The PDK used here is ASAP7 with modified .lib files: the timing, capacitance and power values were changed, while the .lef, .gds and wire RC files are unchanged. All results below are for the modified .lib, and differ from what the original PDK gives.

`src/rtl/vc_arbiter_if.sv`:
```
// vc_arbiter_if: FIFO-facing bundle between the VC arbiter and the two VC FIFOs plus the downstream FIFO.
interface vc_arbiter_if #(parameter int data_width = 6);
  logic                  empty_vc0, empty_vc1;
  logic                  error_vc0, error_vc1;
  logic [data_width-1:0] data_vc0, data_vc1;
  logic                  down_almost_full, down_full;
  logic                  fifo_init;
  logic [3:0]            umbral_vc0, umbral_vc1;
  logic                  rd_vc0, rd_vc1;
  logic                  wr_down;
  logic [data_width-1:0] data_down;
  modport master (
    input  empty_vc0, empty_vc1, error_vc0, error_vc1, data_vc0, data_vc1,
           down_almost_full, down_full,
    output fifo_init, umbral_vc0, umbral_vc1, rd_vc0, rd_vc1, wr_down, data_down
  );
  modport slave (
    output empty_vc0, empty_vc1, error_vc0, error_vc1, data_vc0, data_vc1,
           down_almost_full, down_full,
    input  fifo_init, umbral_vc0, umbral_vc1, rd_vc0, rd_vc1, wr_down, data_down
  );
endinterface

```
`src/rtl/vc_arbiter.sv`:
```
// vc_arbiter: weighted round-robin drain of VC0/VC1 into the downstream FIFO with config, stall and sticky error.
module vc_arbiter #(
  parameter int data_width = 6,
  parameter int weight_vc0 = 3
) (
  input  logic        clk,
  input  logic        reset,
  input  logic        init,
  input  logic [3:0]  umbral_vc0_in,
  input  logic [3:0]  umbral_vc1_in,
  vc_arbiter_if.master f,
  output logic [1:0]  state,
  output logic        error
);
  typedef enum logic [1:0] {RESET = 2'd0, INIT = 2'd1, IDLE = 2'd2, ACTIVE = 2'd3} state_t;
  localparam logic [3:0] w = 4'(weight_vc0);
  state_t                state_q, state_d;
  logic [3:0]            umbral_vc0_q, umbral_vc0_d, umbral_vc1_q, umbral_vc1_d;
  logic [3:0]            credit_q, credit_d;
  logic                  sel_q, sel_d, rd_q, rd_d, error_q, error_d;
  logic                  stall, run, ne0, ne1, live;
  logic [data_width-1:0] word;
  assign stall = f.down_almost_full | f.down_full;
  assign ne0   = !f.empty_vc0;
  assign ne1   = !f.empty_vc1;
  assign live  = state_q == IDLE || state_q == ACTIVE;
  assign run   = state_q == ACTIVE && !stall && !error_q;
  // credit counts remaining VC0 grants allowed while VC1 is waiting
  assign f.rd_vc0 = run && ne0 && (!ne1 || credit_q != 4'd0);
  assign f.rd_vc1 = run && ne1 && (!ne0 || credit_q == 4'd0);
  assign f.fifo_init  = live;
  assign f.umbral_vc0 = umbral_vc0_q;
  assign f.umbral_vc1 = umbral_vc1_q;
  assign f.wr_down    = rd_q && live;
  assign word         = sel_q ? f.data_vc1 : f.data_vc0;
  assign f.data_down  = f.wr_down ? word : '0;
  assign state        = state_q;
  assign error        = error_q;
  always_comb begin
    credit_d     = f.rd_vc1 ? w : (f.rd_vc0 && ne1) ? credit_q - 4'd1 : credit_q;
    rd_d         = f.rd_vc0 | f.rd_vc1;
    sel_d        = f.rd_vc1;
    umbral_vc0_d = state_q == INIT ? umbral_vc0_in : umbral_vc0_q;
    umbral_vc1_d = state_q == INIT ? umbral_vc1_in : umbral_vc1_q;
    error_d      = state_q == INIT ? 1'b0 : live ? (error_q | f.error_vc0 | f.error_vc1) : error_q;
    state_d      = state_q;
    case (state_q)
      RESET:   state_d = INIT;
      INIT:    state_d = init ? INIT : IDLE;
      IDLE:    state_d = init ? INIT : ((ne0 || ne1) && !stall && !error_q) ? ACTIVE : IDLE;
      default: state_d = init ? INIT : ((!ne0 && !ne1) || stall || error_q) ? IDLE : ACTIVE;
    endcase
  end
  always_ff @(posedge clk) begin
    if (!reset) begin
      state_q      <= RESET;
      umbral_vc0_q <= 4'd0;
      umbral_vc1_q <= 4'd0;
      credit_q     <= w;
      sel_q        <= 1'b0;
      rd_q         <= 1'b0;
      error_q      <= 1'b0;
    end else begin
      state_q      <= state_d;
      umbral_vc0_q <= umbral_vc0_d;
      umbral_vc1_q <= umbral_vc1_d;
      credit_q     <= credit_d;
      sel_q        <= sel_d;
      rd_q         <= rd_d;
      error_q      <= error_d;
    end
  end
endmodule

```
`src/flat_wrapper.sv`:
```
// flat-port wrapper written by rule: the top's interface ports become plain ports
module vc_arbiter_flat 
#(
  parameter int data_width = 6,
  parameter int weight_vc0 = 3
)
  (clk, reset, init, umbral_vc0_in, umbral_vc1_in, state, error, f_empty_vc0, f_empty_vc1, f_error_vc0, f_error_vc1, f_data_vc0, f_data_vc1, f_down_almost_full, f_down_full, f_fifo_init, f_umbral_vc0, f_umbral_vc1, f_rd_vc0, f_rd_vc1, f_wr_down, f_data_down);
  vc_arbiter_if #(.data_width(data_width)) f_i ();
  input  logic clk;
  input  logic reset;
  input  logic init;
  input  logic [3:0] umbral_vc0_in;
  input  logic [3:0] umbral_vc1_in;
  output logic [1:0] state;
  output logic error;
  input wire logic [$bits(f_i.empty_vc0)-1:0] f_empty_vc0;
  input wire logic [$bits(f_i.empty_vc1)-1:0] f_empty_vc1;
  input wire logic [$bits(f_i.error_vc0)-1:0] f_error_vc0;
  input wire logic [$bits(f_i.error_vc1)-1:0] f_error_vc1;
  input wire logic [$bits(f_i.data_vc0)-1:0] f_data_vc0;
  input wire logic [$bits(f_i.data_vc1)-1:0] f_data_vc1;
  input wire logic [$bits(f_i.down_almost_full)-1:0] f_down_almost_full;
  input wire logic [$bits(f_i.down_full)-1:0] f_down_full;
  output wire logic [$bits(f_i.fifo_init)-1:0] f_fifo_init;
  output wire logic [$bits(f_i.umbral_vc0)-1:0] f_umbral_vc0;
  output wire logic [$bits(f_i.umbral_vc1)-1:0] f_umbral_vc1;
  output wire logic [$bits(f_i.rd_vc0)-1:0] f_rd_vc0;
  output wire logic [$bits(f_i.rd_vc1)-1:0] f_rd_vc1;
  output wire logic [$bits(f_i.wr_down)-1:0] f_wr_down;
  output wire logic [$bits(f_i.data_down)-1:0] f_data_down;
  assign f_i.empty_vc0 = f_empty_vc0;
  assign f_i.empty_vc1 = f_empty_vc1;
  assign f_i.error_vc0 = f_error_vc0;
  assign f_i.error_vc1 = f_error_vc1;
  assign f_i.data_vc0 = f_data_vc0;
  assign f_i.data_vc1 = f_data_vc1;
  assign f_i.down_almost_full = f_down_almost_full;
  assign f_i.down_full = f_down_full;
  assign f_fifo_init = f_i.fifo_init;
  assign f_umbral_vc0 = f_i.umbral_vc0;
  assign f_umbral_vc1 = f_i.umbral_vc1;
  assign f_rd_vc0 = f_i.rd_vc0;
  assign f_rd_vc1 = f_i.rd_vc1;
  assign f_wr_down = f_i.wr_down;
  assign f_data_down = f_i.data_down;
  vc_arbiter #(.data_width(data_width), .weight_vc0(weight_vc0)) u_core (.clk(clk), .reset(reset), .init(init), .umbral_vc0_in(umbral_vc0_in), .umbral_vc1_in(umbral_vc1_in), .f(f_i), .state(state), .error(error));
endmodule
```
`config.mk`:
```
export PLATFORM = asap7
export DESIGN_NAME = vc_arbiter_flat
export DESIGN_NICKNAME = d
export VERILOG_FILES = /design/src/rtl/vc_arbiter_if.sv /design/src/rtl/vc_arbiter.sv /design/src/flat_wrapper.sv
export SDC_FILE = /design/constraint.sdc
export NUM_CORES = 1
export LEC_CHECK = 0
export BUFFER_PORTS_ARGS = -buffer_cell BUFx2_ASAP7_75t_R
export CORE_MARGIN = 1
export CORE_UTILIZATION = 49
export CORNER = TC
export CTS_BUF_LIST = BUFx4_ASAP7_75t_R
export CTS_CLUSTER_SIZE = 24
export DETAILED_ROUTE_END_ITERATION = 7
export GPL_TIMING_DRIVEN = 0
export PLACE_DENSITY = 0.95
export SYNTH_ARGS = -nofsm -noshare
export SYNTH_HDL_FRONTEND = slang
export SYNTH_SLANG_ARGS = --single-unit
export TC_NLDM_LIB_FILES = /design/modified/asap7sc7p5t_AO_RVT_TT_nldm_211120.lib /design/modified/asap7sc7p5t_INVBUF_RVT_TT_nldm_220122.lib /design/modified/asap7sc7p5t_OA_RVT_TT_nldm_211120.lib /design/modified/asap7sc7p5t_SIMPLE_RVT_TT_nldm_211120.lib /design/modified/asap7sc7p5t_SEQ_RVT_TT_nldm_220123.lib
```
`constraint.sdc`:
```
# times in ps, capacitances in fF
create_clock -name clk -period 185 [get_ports clk]
set_input_delay 9.25 -clock clk [delete_from_list [all_inputs] [get_ports clk]]
set_output_delay 9.25 -clock clk [all_outputs]
set_load 5 [all_outputs]
```
`asap7_excerpts/config.mk`:
```
# Some lines of asap7/config.mk
# A value set with ?= is a default, which the design's own settings replace.
export DONT_USE_CELLS          = *x1p*_ASAP7* *xp*_ASAP7*
export DONT_USE_CELLS          += SDF* ICG*
export PLACE_DENSITY ?= 0.60
export MIN_ROUTING_LAYER       ?= M2
export MIN_CLK_ROUTING_LAYER   ?= M4
export MAX_ROUTING_LAYER       ?= M7
```
`asap7_excerpts/tech.lef`:
```
# Some lines of asap7/lef/asap7_tech_1x_201209.lef
LAYER M1
  TYPE ROUTING ;
  DIRECTION VERTICAL ;
  PITCH 0.036 ;
  WIDTH 0.018 ;
END M1
LAYER M2
  TYPE ROUTING ;
  DIRECTION HORIZONTAL ;
  WIDTH 0.018 ;
  PITCH 0.045 0.036 ;
END M2
LAYER M3
  TYPE ROUTING ;
  DIRECTION VERTICAL ;
  PITCH 0.036 ;
  WIDTH 0.018 ;
END M3
LAYER M4
  TYPE ROUTING ;
  DIRECTION HORIZONTAL ;
  PITCH 0.048 ;
  WIDTH 0.024 ;
END M4
LAYER M5
  TYPE ROUTING ;
  DIRECTION VERTICAL ;
  PITCH 0.048 ;
  WIDTH 0.024 ;
END M5
LAYER M6
  TYPE ROUTING ;
  DIRECTION HORIZONTAL ;
  PITCH 0.064 ;
  WIDTH 0.032 ;
END M6
LAYER M7
  TYPE ROUTING ;
  DIRECTION VERTICAL ;
  PITCH 0.064 ;
  WIDTH 0.032 ;
  TYPE ROUTING ;
  DIRECTION VERTICAL ;
END M7
# Some lines of asap7/lef/asap7sc7p5t_28_R_1x_220121a.lef
SITE asap7sc7p5t
  CLASS CORE ;
  SIZE 0.054 BY 0.270 ;
END asap7sc7p5t
```
`asap7_excerpts/setRC.tcl`:
```
# Some lines of asap7/setRC.tcl
# Resistance in kohm and capacitance in fF, per um of wire. Final timing uses extracted values instead.
set_layer_rc -layer M2 -resistance 4.62311E-02 -capacitance 1.84542E-01
set_layer_rc -layer M3 -resistance 3.63251E-02 -capacitance 1.53955E-01
set_layer_rc -layer M4 -resistance 2.03083E-02 -capacitance 1.89434E-01
set_layer_rc -layer M5 -resistance 1.93005E-02 -capacitance 1.71593E-01
set_layer_rc -layer M6 -resistance 1.18619E-02 -capacitance 1.76146E-01
set_layer_rc -layer M7 -resistance 1.25311E-02 -capacitance 1.47030E-01
set_wire_rc -signal -resistance 3.23151E-02 -capacitance 1.73323E-01
set_wire_rc -clock -resistance 5.13971E-02 -capacitance 1.44549E-01
```
`asap7_excerpts/modified/cells.lib`:
```
/* Modified .lib (not the original ASAP7 values) */
/* An excerpt, not the whole library; the values are the modified ones that the flow read. It holds,
   for a selection of cell families, the type with the most total area after synthesis of run 1. It
   also covers part of the worst setup path after layout of run 1. Some of that path's arcs have
   their delay table, with only the index points near the path's slews and loads. The other tables
   are samples, cut to their first index points. Units and nominal conditions, the same in each
   file, are given once. Everything else is left out. */
/* /design/modified/asap7sc7p5t_AO_RVT_TT_nldm_211120.lib (modified) */
library (asap7sc7p5t_AO_RVT_TT_nldm_211120) {
  delay_model : table_lookup;
  capacitive_load_unit (1,ff);
  leakage_power_unit : "1pW";
  time_unit : "1ps";
  voltage_unit : "1V";
  nom_voltage : 0.7;
  lu_table_template (delay_template_7x7_x1) {
    variable_1 : input_net_transition;
    variable_2 : total_output_net_capacitance;
  }
  power_lut_template (power_template_7x7_x1) {
    variable_1 : input_transition_time;
    variable_2 : total_output_net_capacitance;
  }
  cell (AO21x1_ASAP7_75t_R) {
    area : 0.08748;
    leakage_power () {
      value : 61.8798;
    }
    pin (Y) {
      direction : output;
      function : "(A1 * A2) + (B)";
      max_capacitance : 46.08;
      timing () {
        related_pin : "A1";
        timing_sense : positive_unate;
        timing_type : combinational;
        cell_rise (delay_template_7x7_x1) {
          index_1 ("5, 10, 20");
          index_2 ("0.72, 1.44");
          values ( \
            "15.1456, 18.1183", \
            "16.152, 19.1233", \
            "18.0006, 20.975" \
          );
        }
      }
      internal_power () {
        related_pin : "B";
        when : "(!A1 * !A2)";
        rise_power (power_template_7x7_x1) {
          index_1 ("5, 10");
          index_2 ("0.72, 1.44");
          values ( \
            "0.120276, 0.1251", \
            "0.115325, 0.119877" \
          );
        }
      }
    }
    pin (A1) {
      direction : input;
      capacitance : 0.528224;
      rise_capacitance : 0.528224;
      fall_capacitance : 0.520105;
    }
    pin (A2) {
      direction : input;
      capacitance : 0.541519;
      rise_capacitance : 0.541519;
      fall_capacitance : 0.541129;
    }
    pin (B) {
      direction : input;
      capacitance : 0.5422;
      rise_capacitance : 0.536284;
      fall_capacitance : 0.5422;
    }
  }
}
/* /design/modified/asap7sc7p5t_INVBUF_RVT_TT_nldm_220122.lib (modified) */
library (asap7sc7p5t_INVBUF_RVT_TT_nldm_211120) {
  lu_table_template (delay_template_7x7_x1) {
    variable_1 : input_net_transition;
    variable_2 : total_output_net_capacitance;
  }
  cell (BUFx2_ASAP7_75t_R) {
    area : 0.0729;
    leakage_power () {
      value : 94.1339;
    }
    pin (Y) {
      direction : output;
      function : "A";
      max_capacitance : 92.16;
    }
    pin (A) {
      direction : input;
      capacitance : 0.427423;
      rise_capacitance : 0.427423;
      fall_capacitance : 0.427384;
    }
  }
  cell (BUFx6f_ASAP7_75t_R) {
    area : 0.1458;
    pin (Y) {
      direction : output;
      function : "A";
      max_capacitance : 184.32;
      timing () {
        related_pin : "A";
        timing_sense : positive_unate;
        timing_type : combinational;
        cell_rise (delay_template_7x7_x1) {
          index_1 ("10, 20, 40");
          index_2 ("2.88, 5.76, 11.52");
          values ( \
            "12.4791, 14.3157, 17.5522", \
            "14.9914, 16.8205, 20.0436", \
            "18.7798, 20.6649, 23.9234" \
          );
        }
      }
    }
    pin (A) {
      direction : input;
      capacitance : 0.962296;
      rise_capacitance : 0.961352;
      fall_capacitance : 0.962296;
    }
  }
  cell (INVx1_ASAP7_75t_R) {
    area : 0.04374;
    leakage_power () {
      value : 23.533;
    }
    pin (Y) {
      direction : output;
      function : "!A";
      max_capacitance : 46.08;
      timing () {
        related_pin : "A";
        timing_sense : negative_unate;
        timing_type : combinational;
        cell_rise (delay_template_7x7_x1) {
          index_1 ("5, 10, 20");
          index_2 ("0.72, 1.44, 2.88");
          values ( \
            "3.72986, 5.31428, 8.41077", \
            "4.69765, 6.27259, 9.34897", \
            "6.26033, 8.24504, 11.4289" \
          );
        }
      }
    }
    pin (A) {
      direction : input;
      capacitance : 0.694319;
      rise_capacitance : 0.694319;
      fall_capacitance : 0.694005;
    }
  }
}
/* /design/modified/asap7sc7p5t_OA_RVT_TT_nldm_211120.lib (modified) */
library (asap7sc7p5t_OA_RVT_TT_nldm_211120) {
  lu_table_template (delay_template_7x7_x1) {
    variable_1 : input_net_transition;
    variable_2 : total_output_net_capacitance;
  }
  cell (OA211x2_ASAP7_75t_R) {
    area : 0.11664;
    leakage_power () {
      value : 77.6385;
    }
    pin (Y) {
      direction : output;
      function : "(A1 * B * C) + (A2 * B * C)";
      max_capacitance : 92.16;
      timing () {
        related_pin : "A1";
        timing_sense : positive_unate;
        timing_type : combinational;
        cell_rise (delay_template_7x7_x1) {
          index_1 ("5, 10, 20");
          index_2 ("1.44, 2.88");
          values ( \
            "20.5789, 23.8539", \
            "21.6811, 24.9602", \
            "24.1022, 27.3695" \
          );
        }
      }
    }
    pin (A1) {
      direction : input;
      capacitance : 0.429521;
      rise_capacitance : 0.425148;
      fall_capacitance : 0.429521;
    }
    pin (A2) {
      direction : input;
      capacitance : 0.454879;
      rise_capacitance : 0.454653;
      fall_capacitance : 0.454879;
    }
    pin (B) {
      direction : input;
      capacitance : 0.346555;
      rise_capacitance : 0.346555;
      fall_capacitance : 0.341043;
    }
    pin (C) {
      direction : input;
      capacitance : 0.35592;
      rise_capacitance : 0.35592;
      fall_capacitance : 0.348353;
    }
  }
}
/* /design/modified/asap7sc7p5t_SIMPLE_RVT_TT_nldm_211120.lib (modified) */
library (asap7sc7p5t_SIMPLE_RVT_TT_nldm_211120) {
  lu_table_template (delay_template_7x7_x1) {
    variable_1 : input_net_transition;
    variable_2 : total_output_net_capacitance;
  }
  power_lut_template (power_template_7x7_x1) {
    variable_1 : input_transition_time;
    variable_2 : total_output_net_capacitance;
  }
  cell (AND2x2_ASAP7_75t_R) {
    area : 0.08748;
    leakage_power () {
      value : 131.812;
    }
    pin (Y) {
      direction : output;
      function : "(A * B)";
      max_capacitance : 92.16;
      internal_power () {
        related_pin : "B";
        rise_power (power_template_7x7_x1) {
          index_1 ("5, 10");
          index_2 ("1.44, 2.88, 5.76");
          values ( \
            "0.185603, 0.194005, 0.202609", \
            "0.182018, 0.190328, 0.199129" \
          );
        }
      }
    }
    pin (A) {
      direction : input;
      capacitance : 0.420494;
      rise_capacitance : 0.420494;
      fall_capacitance : 0.40899;
    }
    pin (B) {
      direction : input;
      capacitance : 0.4579;
      rise_capacitance : 0.457642;
      fall_capacitance : 0.4579;
    }
  }
  cell (AND4x2_ASAP7_75t_R) {
    area : 0.11664;
    pin (Y) {
      direction : output;
      function : "(A * B * C * D)";
      max_capacitance : 92.16;
      timing () {
        related_pin : "B";
        timing_sense : positive_unate;
        timing_type : combinational;
        cell_rise (delay_template_7x7_x1) {
          index_1 ("5, 10");
          index_2 ("1.44, 2.88, 5.76");
          values ( \
            "32.5473, 37.048, 44.3518", \
            "33.5884, 38.0777, 45.3917" \
          );
        }
      }
    }
    pin (A) {
      direction : input;
      capacitance : 0.516869;
      rise_capacitance : 0.516027;
      fall_capacitance : 0.516869;
    }
    pin (B) {
      direction : input;
      capacitance : 0.479505;
      rise_capacitance : 0.479505;
      fall_capacitance : 0.469993;
    }
    pin (C) {
      direction : input;
      capacitance : 0.477354;
      rise_capacitance : 0.477354;
      fall_capacitance : 0.466698;
    }
    pin (D) {
      direction : input;
      capacitance : 0.49226;
      rise_capacitance : 0.49226;
      fall_capacitance : 0.481221;
    }
  }
  cell (NAND2x1_ASAP7_75t_R) {
    area : 0.08748;
    leakage_power () {
      value : 54.7413;
    }
    pin (Y) {
      direction : output;
      function : "(!A) + (!B)";
      max_capacitance : 46.08;
      timing () {
        related_pin : "A";
        timing_sense : negative_unate;
        timing_type : combinational;
        cell_rise (delay_template_7x7_x1) {
          index_1 ("5, 10");
          index_2 ("0.72, 1.44");
          values ( \
            "5.39609, 6.93748", \
            "6.2881, 7.88008" \
          );
        }
      }
    }
    pin (A) {
      direction : input;
      capacitance : 1.21793;
      rise_capacitance : 1.21793;
      fall_capacitance : 1.17338;
    }
    pin (B) {
      direction : input;
      capacitance : 1.21811;
      rise_capacitance : 1.21628;
      fall_capacitance : 1.21811;
    }
  }
  cell (NOR2x1_ASAP7_75t_R) {
    area : 0.08748;
    leakage_power () {
      value : 41.852;
    }
    pin (Y) {
      direction : output;
      function : "(!A * !B)";
      max_capacitance : 46.08;
      timing () {
        related_pin : "B";
        timing_sense : negative_unate;
        timing_type : combinational;
        cell_rise (delay_template_7x7_x1) {
          index_1 ("10, 20");
          index_2 ("0.72, 1.44, 2.88");
          values ( \
            "7.77076, 10.1835, 14.6979", \
            "9.82232, 12.6602, 17.2984" \
          );
        }
        cell_fall (delay_template_7x7_x1) {
          index_1 ("10, 20, 40, 80");
          index_2 ("1.44, 2.88, 5.76");
          values ( \
            "9.23336, 13.1558, 20.623", \
            "11.8673, 15.8936, 23.4392", \
            "15.6595, 20.9634, 29.115", \
            "20.7684, 28.0835, 38.9621" \
          );
        }
      }
    }
    pin (A) {
      direction : input;
      capacitance : 1.05143;
      rise_capacitance : 1.01193;
      fall_capacitance : 1.05143;
    }
    pin (B) {
      direction : input;
      capacitance : 1.06804;
      rise_capacitance : 1.06804;
      fall_capacitance : 1.06545;
    }
  }
  cell (OR3x1_ASAP7_75t_R) {
    area : 0.08748;
    leakage_power () {
      value : 87.92;
    }
    pin (Y) {
      direction : output;
      function : "(A) + (B) + (C)";
      max_capacitance : 46.08;
      timing () {
        related_pin : "A";
        timing_sense : positive_unate;
        timing_type : combinational;
        cell_rise (delay_template_7x7_x1) {
          index_1 ("5, 10, 20");
          index_2 ("0.72, 1.44");
          values ( \
            "9.31329, 11.4555", \
            "10.4863, 12.6244", \
            "12.4988, 14.6421" \
          );
        }
      }
    }
    pin (A) {
      direction : input;
      capacitance : 0.727556;
      rise_capacitance : 0.727556;
      fall_capacitance : 0.724977;
    }
    pin (B) {
      direction : input;
      capacitance : 0.680266;
      rise_capacitance : 0.666344;
      fall_capacitance : 0.680266;
    }
    pin (C) {
      direction : input;
      capacitance : 0.680618;
      rise_capacitance : 0.665397;
      fall_capacitance : 0.680618;
    }
  }
}
/* /design/modified/asap7sc7p5t_SEQ_RVT_TT_nldm_220123.lib (modified) */
library (asap7sc7p5t_SEQ_RVT_TT_nldm_220123) {
  lu_table_template (delay_template_7x7) {
    variable_1 : input_net_transition;
    variable_2 : total_output_net_capacitance;
  }
  power_lut_template (passive_power_template_7x1) {
    variable_1 : input_transition_time;
  }
  cell (DFFHQNx1_ASAP7_75t_R) {
    area : 0.2916;
    leakage_power () {
      value : 213.655;
    }
    pin (QN) {
      direction : output;
      function : "IQN";
      max_capacitance : 46.08;
      timing () {
        related_pin : "CLK";
        timing_sense : non_unate;
        timing_type : rising_edge;
        cell_rise (delay_template_7x7) {
          index_1 ("5, 10, 20");
          index_2 ("0.72, 1.44, 2.88");
          values ( \
            "31.4134, 34.6782, 39.9956", \
            "32.5696, 35.8381, 41.1566", \
            "34.7526, 38.0221, 43.34" \
          );
        }
      }
    }
    pin (CLK) {
      direction : input;
      capacitance : 0.484231;
      rise_capacitance : 0.483956;
      fall_capacitance : 0.484231;
      internal_power () {
        when : "(!D * !QN)";
        fall_power (passive_power_template_7x1) {
          index_1 ("5, 10");
          values ( \
            "0.780418, 0.775751" \
          );
        }
      }
    }
    pin (D) {
      direction : input;
      capacitance : 0.569998;
      rise_capacitance : 0.569998;
      fall_capacitance : 0.56682;
    }
    ff (IQN,IQNN) {
      clocked_on : "CLK";
      next_state : "!D";
    }
  }
}
```
# results with the modified .lib
==> Word-level counts from Yosys, hierarchy flattened <==
Index checks and enable logic that the tools add are counted.
{ "totals": {"reg_bits": 17, "inputBits": 29, "out_inout_bits": 21, "word_cells": 50} }
{ "classes": {"n_addsub": 1, "eq_ne": 3, "muxes": 8, "bitwise": 5, "reduce_logical": 26} }
{ "ops": {"columns": ["cell", "count"], "rows": [
  ["$mux W6", 2],
  ["$logic_and A1 B1 Y1", 11],
  ["$logic_or A1 B1 Y1", 6],
  ["$mux W2", 3],
  ["$pmux W2 S3", 1],
  ["$eq A2 B2 Y1 const B", 2],
  ["$logic_not A1 Y1", 4],
  ["$logic_not A4 Y1", 1],
  ["$or A1 B1 Y1", 4],
  ["$reduce_bool A4 Y1", 1],
  ["$reduce_or A2 Y1", 2],
  ["$sub A4 B1 Y4 const B", 1],
  ["$eq A2 B1 Y1 const B", 1],
  ["$logic_not A2 Y1", 1],
  ["$mux W1", 2],
  ["$not A1 Y1", 1]
]} }

==> Logic depth before layout (Yosys ltp) <==
Gate-level depths: netlist of run 1.
{ "logic_depth": {"depth_word": 7, "ltp_mapped": 5, "depth_no_buf": 4} }

==> Least setup slack after synthesis of run 1 <==
Ideal clock, no wire load.
{ "synth_path": {"path_type": "register to register", "start": "register u_core.error_q, in the netlist u_core.error", "end": "register u_core.sel_q", "t_arrival_ps": 154.1, "t_required_ps": 172.9, "slack_ps": 18.8, "stages_incl_launch_ff": 5, "synth_period_minus_slack_ps": 166.2, "path_cell_list": "DFFHQNx1 -> INVx1 -> OR5x2 -> NOR2x1 -> AND2x2"} }
{ "synth_between": {"elab_chain_cells": 4} }
{ "synth_rtl": {"columns": ["item", "line_no", "text"], "rows": [
  ["start, declared", "vc_arbiter.sv:20", "logic sel_q, sel_d, rd_q, rd_d, error_q, error_d;"],
  ["start signal, assigned", "vc_arbiter.sv:70", "error_q <= error_d;"],
  ["$logic_not A1 Y1", "vc_arbiter.sv:27", "assign run = state_q == ACTIVE && !stall && !error_q;"],
  ["$logic_and A1 B1 Y1", "vc_arbiter.sv:27", null],
  ["$logic_and A1 B1 Y1 (2 in series)", "vc_arbiter.sv:30", "assign f.rd_vc1 = run && ne1 && (!ne0 || credit_q == 4'd0);"],
  ["named net f_rd_vc1", "flat_wrapper.sv:28", "output wire logic [$bits(f_i.rd_vc1)-1:0] f_rd_vc1;"],
  ["end signal, assigned", "vc_arbiter.sv:68", "sel_q <= sel_d;"],
  ["end, declared", "vc_arbiter.sv:20", null]
]} }
The timed path passes the listed nets, and every way through them passes these cells.
A chain may end at the register's enable or synchronous reset.

==> Worst setup path in the final report of run 1 <==
{ "layout_path": {"start": "register u_core.credit_q[1]", "end": "output f_rd_vc1"} }
{ "layout_between": {"elab_chain_cells": 3} }
{ "layout_rtl": {"columns": ["item", "line_no", "text"], "rows": [
  ["start, declared", "vc_arbiter.sv:19", "logic [3:0] credit_q, credit_d;"],
  ["start signal, assigned", "vc_arbiter.sv:59", "credit_q <= w;"],
  ["start signal, assigned", "vc_arbiter.sv:67", "credit_q <= credit_d;"],
  ["$logic_not A4 Y1", "vc_arbiter.sv:30", null],
  ["$logic_or A1 B1 Y1", "vc_arbiter.sv:30", null],
  ["$logic_and A1 B1 Y1", "vc_arbiter.sv:30", null],
  ["end, declared", "flat_wrapper.sv:28", null]
]} }
No other way between the ends.

==> Use of the excerpt's cells after synthesis of run 1 <==
{ "synth_cells_by_type": {"columns": ["cell_type", "count", "area_um2"], "rows": [
  ["DFFHQNx1", 17, 4.957],
  ["AND2x2", 16, 1.400],
  ["AO21x1", 16, 1.400],
  ["BUFx2", 14, 1.021],
  ["OA211x2", 8, 0.933],
  ["INVx1", 17, 0.744],
  ["NOR2x1", 6, 0.525],
  ["NAND2x1", 3, 0.262],
  ["OR3x1", 3, 0.262],
  ["other types (14)", 18, 2.304],
  ["total", 118, 13.807]
]} }

==> Cell delays on the worst setup path of the routed design of run 1 <==
Extracted parasitics: loads include the wires, and delays are computed at the effective capacitance, not at the whole load.
{ "layout_path_start": {"path_type": "register to output", "launch_clock_arrival_ps": 37.2} }
{ "layout_path_arcs": {"columns": ["cell_type", "pins", "edges", "wire_delay_in_ps", "in_slew_ps", "fanout", "load_fF", "cell_delay_ps", "t_out_ps"], "rows": [
  ["DFFHQNx1", "CLK -> QN", "rise -> rise", 0.0, 14.8, 1, 1.29, 36.1, 73.4],
  ["BUFx6f", "A -> Y", "rise -> rise", 0.2, 15.5, 5, 4.50, 14.7, 88.2],
  ["AND4x2", "B -> Y", "rise -> rise", 0.5, 8.8, 3, 3.20, 38.5, 127.1],
  ["NOR2x1", "B -> Y", "rise -> fall", 0.5, 24.0, 2, 1.71, 13.4, 141.0],
  ["NOR2x1", "B -> Y", "fall -> rise", 0.1, 16.4, 3, 2.19, 14.1, 155.3],
  ["BUFx6f", "A -> Y", "rise -> rise", 0.2, 20.4, 1, 5.10, 16.3, 171.7]
]} }
{ "layout_capture": {"t_arrival_ps": 172.2, "t_required_ps": 175.8, "slack_ps": 3.6} }

# results with the modified .lib
==> metrics.yaml, run 1 <==
logic_synthesis:
  synthTopCellsByArea: "DFFHQNx1, AND2x2, AO21x1"
  yosysTopAreaCell: "DFFHQNx1"
  ys_ff_latch: 17
  synthCells: 118
  yosysSeqAreaShare_pct: 35.9
  synthesis.nets: 147
  synth_ff_type: "DFFHQNx1"
  avgSynthCellArea_um2: 0.117
  synth_cell_types: 23
  synth_top_area_share_pct: 35.9
  ys_warn_count: 1
  yosys-top-cells-count: "DFFHQNx1, INVx1, AND2x2, AO21x1, BUFx2"
  async_flop_share_pct: 0
  synth.cell_area_um2: 13.8
place:
  dp_slack_ps: 28.7
  dp_hpwl_um: 254
  io_buffers: 48
  gp_routability_congestion: 0.531
  dpl.cell_count: 204
status:
  outcome: "finished clean"
sta:
  timing.final.crit_share_pct: 98.1
  hold_viol: 0
  setup_ws_ps: 3.57
  setup_viol: 0
  worst_hold_slack_ps: 3.88
  fin_skew_ps: 1.73
  fmax_ghz: 5.51
  drv_slew: 0
  maxSlewHeadroom_pct: 90.0
  worstMarginPinSlew_ps: 31.9
  finalCriticalPeriod_ps: 181
  setup-tns-final_ps: 0
pwr:
  leakage_nw: 13.0
  irDropWorstVdd_uv: 8200
  seqPwrFrac_pct: 50.8
  comb_power_share_pct: 23.3
  power_frac_clock_pct: 25.9
  power.total_mw: 0.317
  power_density_mw_per_mm2: 16400
  switching_share_pct: 21.1
  intPower_mw: 0.250
  netSwitchingPower_mw: 0.0670
floorplanning:
  die_h_um: 7.31
  start_util_pct: 51.4
  die-width_um: 7.31
  ios: 50
  die-area_um2: 53.4
  fp.coreArea_um2: 26.9
  rows: 19
routing:
  wl_per_cell_um: 1.41
  wl_m3_um: 137
  vias: 1154
  m2_length_um: 103
  dr.first_iter.drc_count: 18
  vias_per_cell: 5.44
  postRouteAntennaNets: 0
  firstDrtPassIters: 2
  wl_m4_um: 35
  drc: 0
  routed_wirelength_um: 299
setup_path:
  critPathSlowestCell: "AND4x2"
  worstSetupEndpointType: "output port"
  path_delay_family: "simple AND/OR/NAND/NOR gates"
  path_buf_inv: 2
  worstSetupStartpointType: "register"
  required_ps: 176
  max_stage_delay_ps: 38
  crit_path_cell_trace: "BUFx6f, AND4x2, NOR2x1, NOR2x1, BUFx6f"
  critPathMaxFanout: 5
  cp.arrival_ps: 172
  critical_path_class: "reg2out"
global_route:
  grt_pass1_wl_um: 478
  grt_overflow: 0
  grt_util_all_layers_pct: 6.99
  grt_start_max_net_pins: 11
  grt_pass1_vias: 1180
clocking:
  clk_latency_ps: 37
  cts_root_buffer: "BUFx4"
  h-tree-depth: 1
  cts_tree: "built"
  numCtsBuffers: 3
  clkSinkCount: 17
  clk_pin_slew_ps: 15
  clk_path_buf_depth: 2
cells_and_area:
  antennaDiodeCount: 0
  area_growth_pct: 40.3
  final_cells: 212
  final_nets: 204
  drive_gt1_share_pct: 58.6
run:
  cap_viol_max_count: 0
worst_hold_path:
  hold_path_class: "in2reg"
## cell type report
class,instances,area (um2)
sequential,17,4.96
inverter,17,0.744
fill,138,7.49
multi-input combinational,70,7.16
tap,38,1.11
clock buffer,4,0.408
buffer,14,1.11
timing repair buffer,52,3.89
## metal layers
| layer | GRT usage [%] | share of wire, % |
|---|---|---|
| M6 | 0 | 0 |
| M2 | 13.2 | 34 |
| M5 | 3.41 | 7.7 |
| M4 | 3.49 | 12 |
| M3 | 14.2 | 46 |
| M7 | 0 | 0 |
## path summary, 6_finish.rpt
check / from / endpoint / slack, ps / depth (start not counted)
worst max-delay path: u_core.credit_q[1]$_SDFFE_PP1P_ / f_rd_vc1 / 4 / 5
worst min-delay path: f_empty_vc0 / u_core.credit_q[1]$_SDFFE_PP1P_ / 4 / 3
worst max register to register: u_core.credit_q[1]$_SDFFE_PP1P_ / u_core.sel_q$_SDFF_PN0_ / 29 / 6
worst min register to register: u_core.credit_q[3]$_SDFFE_PP0P_ / u_core.credit_q[3]$_SDFFE_PP0P_ / 45 / 2
## timing repair
item | 4_1_cts | 5_1_grt
gates resized for setup | 5 | 2
hold endpoints to repair | 2 | 0
pin swaps | 0 | 0
setup buffers | 0 | 2
setup endpoints to repair | 7 | 6
cloned | 0 | 0
hold buffers | 2 | 0
## flip-flops by register name (all words and copies together) (netlist names)
register             count
u_core.credit_q          4
u_core.sel_q             1
u_core.f.umbral_vc1      4
u_core.f.umbral_vc0      4
u_core.rd_q              1
u_core.error             1
u_core.state             2
## power by group through the flow
stage | Sequential, mW | Clock, mW | Combinational, mW
floorplan | 0.165 | 0 | 0.0500
global placement | 0.166 | 0 | 0.0718
detailed placement | 0.166 | 0 | 0.0728
CTS | 0.161 | 0.0824 | 0.0741
global route | 0.161 | 0.0867 | 0.0763
finish | 0.161 | 0.0821 | 0.0738
## placed cells by master (no fill, tap or decap), drive strengths merged, types with 2 or more instances in the layout
cell	n
BUF	70
INV	17
DFFHQN	17
AND2	16
AO21	16
OA211	8
NOR2	6
OR3	3
NAND2	3
OR5	3
OR2	2
AOI211	2
OA21	2
## cell families after synthesis
| group | count (synthesis) | share of synthesized area, % |
|---|---|---|
| AND/OR/NAND/NOR | 39 | 26.9 |
| flip-flops | 17 | 35.9 |
| buffers and inverters | 31 | 12.8 |
| AO/OA/AOI/OAI | 31 | 24.4 |
## per-stage QoR
| stage | util (%) | instance area (um2) |
|---|---|---|
| final | 72.1 | 19.4 |
| after global placement | 68.5 | 18.4 |
| after floorplan | - | 13.8 |
| after detailed placement | 68.5 | 18.4 |
| after CTS | 71.0 | 19.1 |
| after global routing | 72.1 | 19.4 |
## tightest hold or removal path, stage by stage
cell     delay, ps
BUFx2           17
OR5x1           18
NAND3x1          5
Note: power is estimated with default switching activity, not from simulation.
==> run 2: changes to the inputs <==
--- a/config.mk
+++ b/config.mk
@@ -7,7 +7,7 @@
 export LEC_CHECK = 0
 export BUFFER_PORTS_ARGS = -buffer_cell BUFx2_ASAP7_75t_R
 export CORE_MARGIN = 1
-export CORE_UTILIZATION = 49
+export CORE_UTILIZATION = 53
 export CORNER = TC
 export CTS_BUF_LIST = BUFx4_ASAP7_75t_R
 export CTS_CLUSTER_SIZE = 24
==> constraint.sdc (replaced) <==
# times in ps, capacitances in fF
create_clock -name clk -period 213 [get_ports clk]
set_input_delay 10.65 -clock clk [delete_from_list [all_inputs] [get_ports clk]]
set_output_delay 10.65 -clock clk [all_outputs]
set_load 5 [all_outputs]
# results with the modified .lib
==> metrics.yaml, run 2 (synthesized netlist as in run 1, its figures left out) <==
status:
  outcome: "finished clean"  # unchanged
setup_path:
  required_ps: 202  # was 176 ps
  critPathSlowestCell: "AND4x1"  # was AND4x2
  critPathMaxFanout: 5  # unchanged
  critical_path_class: "reg2out"  # unchanged
  worstSetupStartpointType: "register"  # unchanged
  worstSetupEndpointType: "output port"  # unchanged
  crit_path_cell_trace: "BUFx2, AND4x1, NOR2x1, NOR2x1, BUFx2"  # was BUFx6f, AND4x2, NOR2x1, NOR2x1, BUFx6f
  max_stage_delay_ps: 40  # was 38 ps
  path_delay_family: "simple AND/OR/NAND/NOR gates"  # unchanged
  path_buf_inv: 2  # unchanged
  cp.arrival_ps: 185  # was 172 ps
routing:
  routed_wirelength_um: 297  # was 299 um
  drc: 0  # unchanged
  wl_per_cell_um: 1.43  # was 1.41 um
  vias_per_cell: 5.57  # was 5.44
  vias: 1158  # was 1,154
  dr.first_iter.drc_count: 19  # was 18
  postRouteAntennaNets: 0  # unchanged
  firstDrtPassIters: 2  # unchanged
floorplanning:
  start_util_pct: 56.0  # was 51.4%
  ios: 50  # unchanged
  die-area_um2: 50.5  # was 53.4 um2
  rows: 18  # was 19
  die_h_um: 7.10  # was 7.31 um
  die-width_um: 7.10  # was 7.31 um
  fp.coreArea_um2: 24.7  # was 26.9 um2
cells_and_area:
  design_area_um2: 18.9  # was 19.4 um2
  regArea_um2: 4.96  # unchanged
  antennaDiodeCount: 0  # unchanged
  final_nets: 202  # was 204
  drive_gt1_share_pct: 57.0  # was 58.6%
  multi_input_area_um2: 7.09  # was 7.16 um2
  layout_common_cells: "BUFx2, INVx1, DFFHQNx1, AND2x2, AO21x1"  # unchanged
  final_cells: 208  # was 212
  fillers: 145  # was 138
  final_common_cell: "BUFx2"  # unchanged
  fin_util_pct: 76.5  # was 72.1%
  area_growth_pct: 36.6  # was 40.3%
clocking:
  cts-resized-gates: 0  # was 5
  cts_post_setup_buffers_inserted: 0  # unchanged
  clkSinkCount: 17  # unchanged
  clk_latency_ps: 38  # was 37 ps
  h-tree-depth: 1  # unchanged
  cts_tree: "built"  # unchanged
  clk_path_buf_depth: 2  # unchanged
  numCtsBuffers: 3  # unchanged
  clk_pin_slew_ps: 15  # about the same
  cts_root_buffer: "BUFx4"  # unchanged
sta:
  finalCriticalPeriod_ps: 196
  rsz0062_at_grt: "false"
  worstMarginPinSlew_ps: 34.0  # was 31.9 ps
  fmax_ghz: 5.11
  maxSlewHeadroom_pct: 89.4  # was 90.0%
  timing.final.crit_share_pct: 91.9
  setup_viol: 0  # unchanged
  hold_viol: 0  # unchanged
  drv_slew: 0  # unchanged
  setup-tns-final_ps: 0  # unchanged
  fin_skew_ps: 2.67  # was 1.73 ps
place:
  dp_hpwl_um: 256  # was 254 um
  dpl.cell_count: 202  # was 204
  io_buffers: 48  # unchanged
  placed_area_um2: 18.4  # about the same
  gp_routability_congestion: 0.488  # was 0.531
pwr:
  intPower_mw: 0.209  # was 0.250 mW
  leakage_nw: 12.2  # was 13.0 nW
  switching_share_pct: 22.2  # was 21.1%
  irDropWorstVdd_uv: 8000  # was 8200 uV
  power_density_mw_per_mm2: 14200  # was 16,400 mW/mm2
  netSwitchingPower_mw: 0.0594  # was 0.0670 mW
  seqPwrFrac_pct: 52.2  # was 50.8%
  comb_power_share_pct: 23.8  # was 23.3%
  power_frac_clock_pct: 24.0  # was 25.9%
global_route:
  grt_pass1_vias: 1201  # was 1,180
  grt_overflow: 0  # unchanged
  grt_start_max_net_pins: 11  # unchanged
  grt_pass1_wl_um: 485  # was 478 um
  grt_util_all_layers_pct: 7.41  # was 6.99%
run:
  cap_viol_max_count: 0  # unchanged
worst_hold_path:
  hold_path_class: "in2reg"  # unchanged
-- run 2: cell count changes in the layout (fill, tap and decap cells not counted), sizes merged --
cell  previous run  this run
BUF             70        67
INV             17        18
-- run 2: per-layer routing --
metal	part of all wire, %	global-route usage [%]	vias to the layer above	routed length, um
M1	-	-	495	-
M2	36	14.4	567	106
M3	47	15.5	75	139
M4	13	3.92	21	38
M5	4.0	2.30	0	12
M6	0	0	0	0
M7	0	0	-	0
-- run 2: worst min-delay path: stages --
cell and delay [ps]:
BUFx2 17, OR5x1 18, NAND3x1 5
-- run 2: worst paths after layout --
path / start / end / slack (ps) / cells past startpoint
max: u_core.credit_q[1]$_SDFFE_PP1P_ / f_rd_vc1 / 17 / 5
min: f_empty_vc0 / u_core.credit_q[1]$_SDFFE_PP1P_ / 4 / 3
max reg2reg: u_core.error$_SDFFE_PP0P_ / u_core.credit_q[2]$_SDFFE_PP0P_ / 58 / 4
min reg2reg: u_core.credit_q[3]$_SDFFE_PP0P_ / u_core.credit_q[3]$_SDFFE_PP0P_ / 46 / 2
-- run 2: power by group through the flow --
stage                     combinational, mW  sequential [mW]  clock, mW
after floorplan                      0.0434            0.144          0
after global placement               0.0622            0.144          0
after detailed placement             0.0633            0.144          0
after CTS                            0.0641            0.140     0.0643
after global routing                 0.0660            0.140     0.0675
final                                0.0638            0.140     0.0643
-- run 2: metrics by stage --
stage / setup WS (ps) / hold slack [ps] / power (mW)
after global routing: 12.4 / 4.51 / 0.273
after floorplan: 46.8 / 20.6 / 0.187
final: 17.2 / 4.26 / 0.268
after CTS: 17.2 / 4.13 / 0.268
after detailed placement: 56.9 / 36.2 / 0.207
after global placement: 60.3 / 36.2 / 0.206
-- run 2: what timing repair did --
action	4_1_cts	5_1_grt
hold buffers	2	0
setup endpoints to repair	0	0
hold endpoints to repair	2	0
-- run 2: area by class of cell --
| cell class | instances | area share, % |
|---|---|---|
| inverter | 17 | 3.94 |
| timing repair buffer | 50 | 19.3 |
| sequential | 17 | 26.3 |
| clock buffer | 3 | 1.62 |
| multi-input combinational | 70 | 37.6 |
| buffer | 14 | 5.41 |
| clock inverter | 1 | 0.309 |
| tap | 36 | 5.56 |
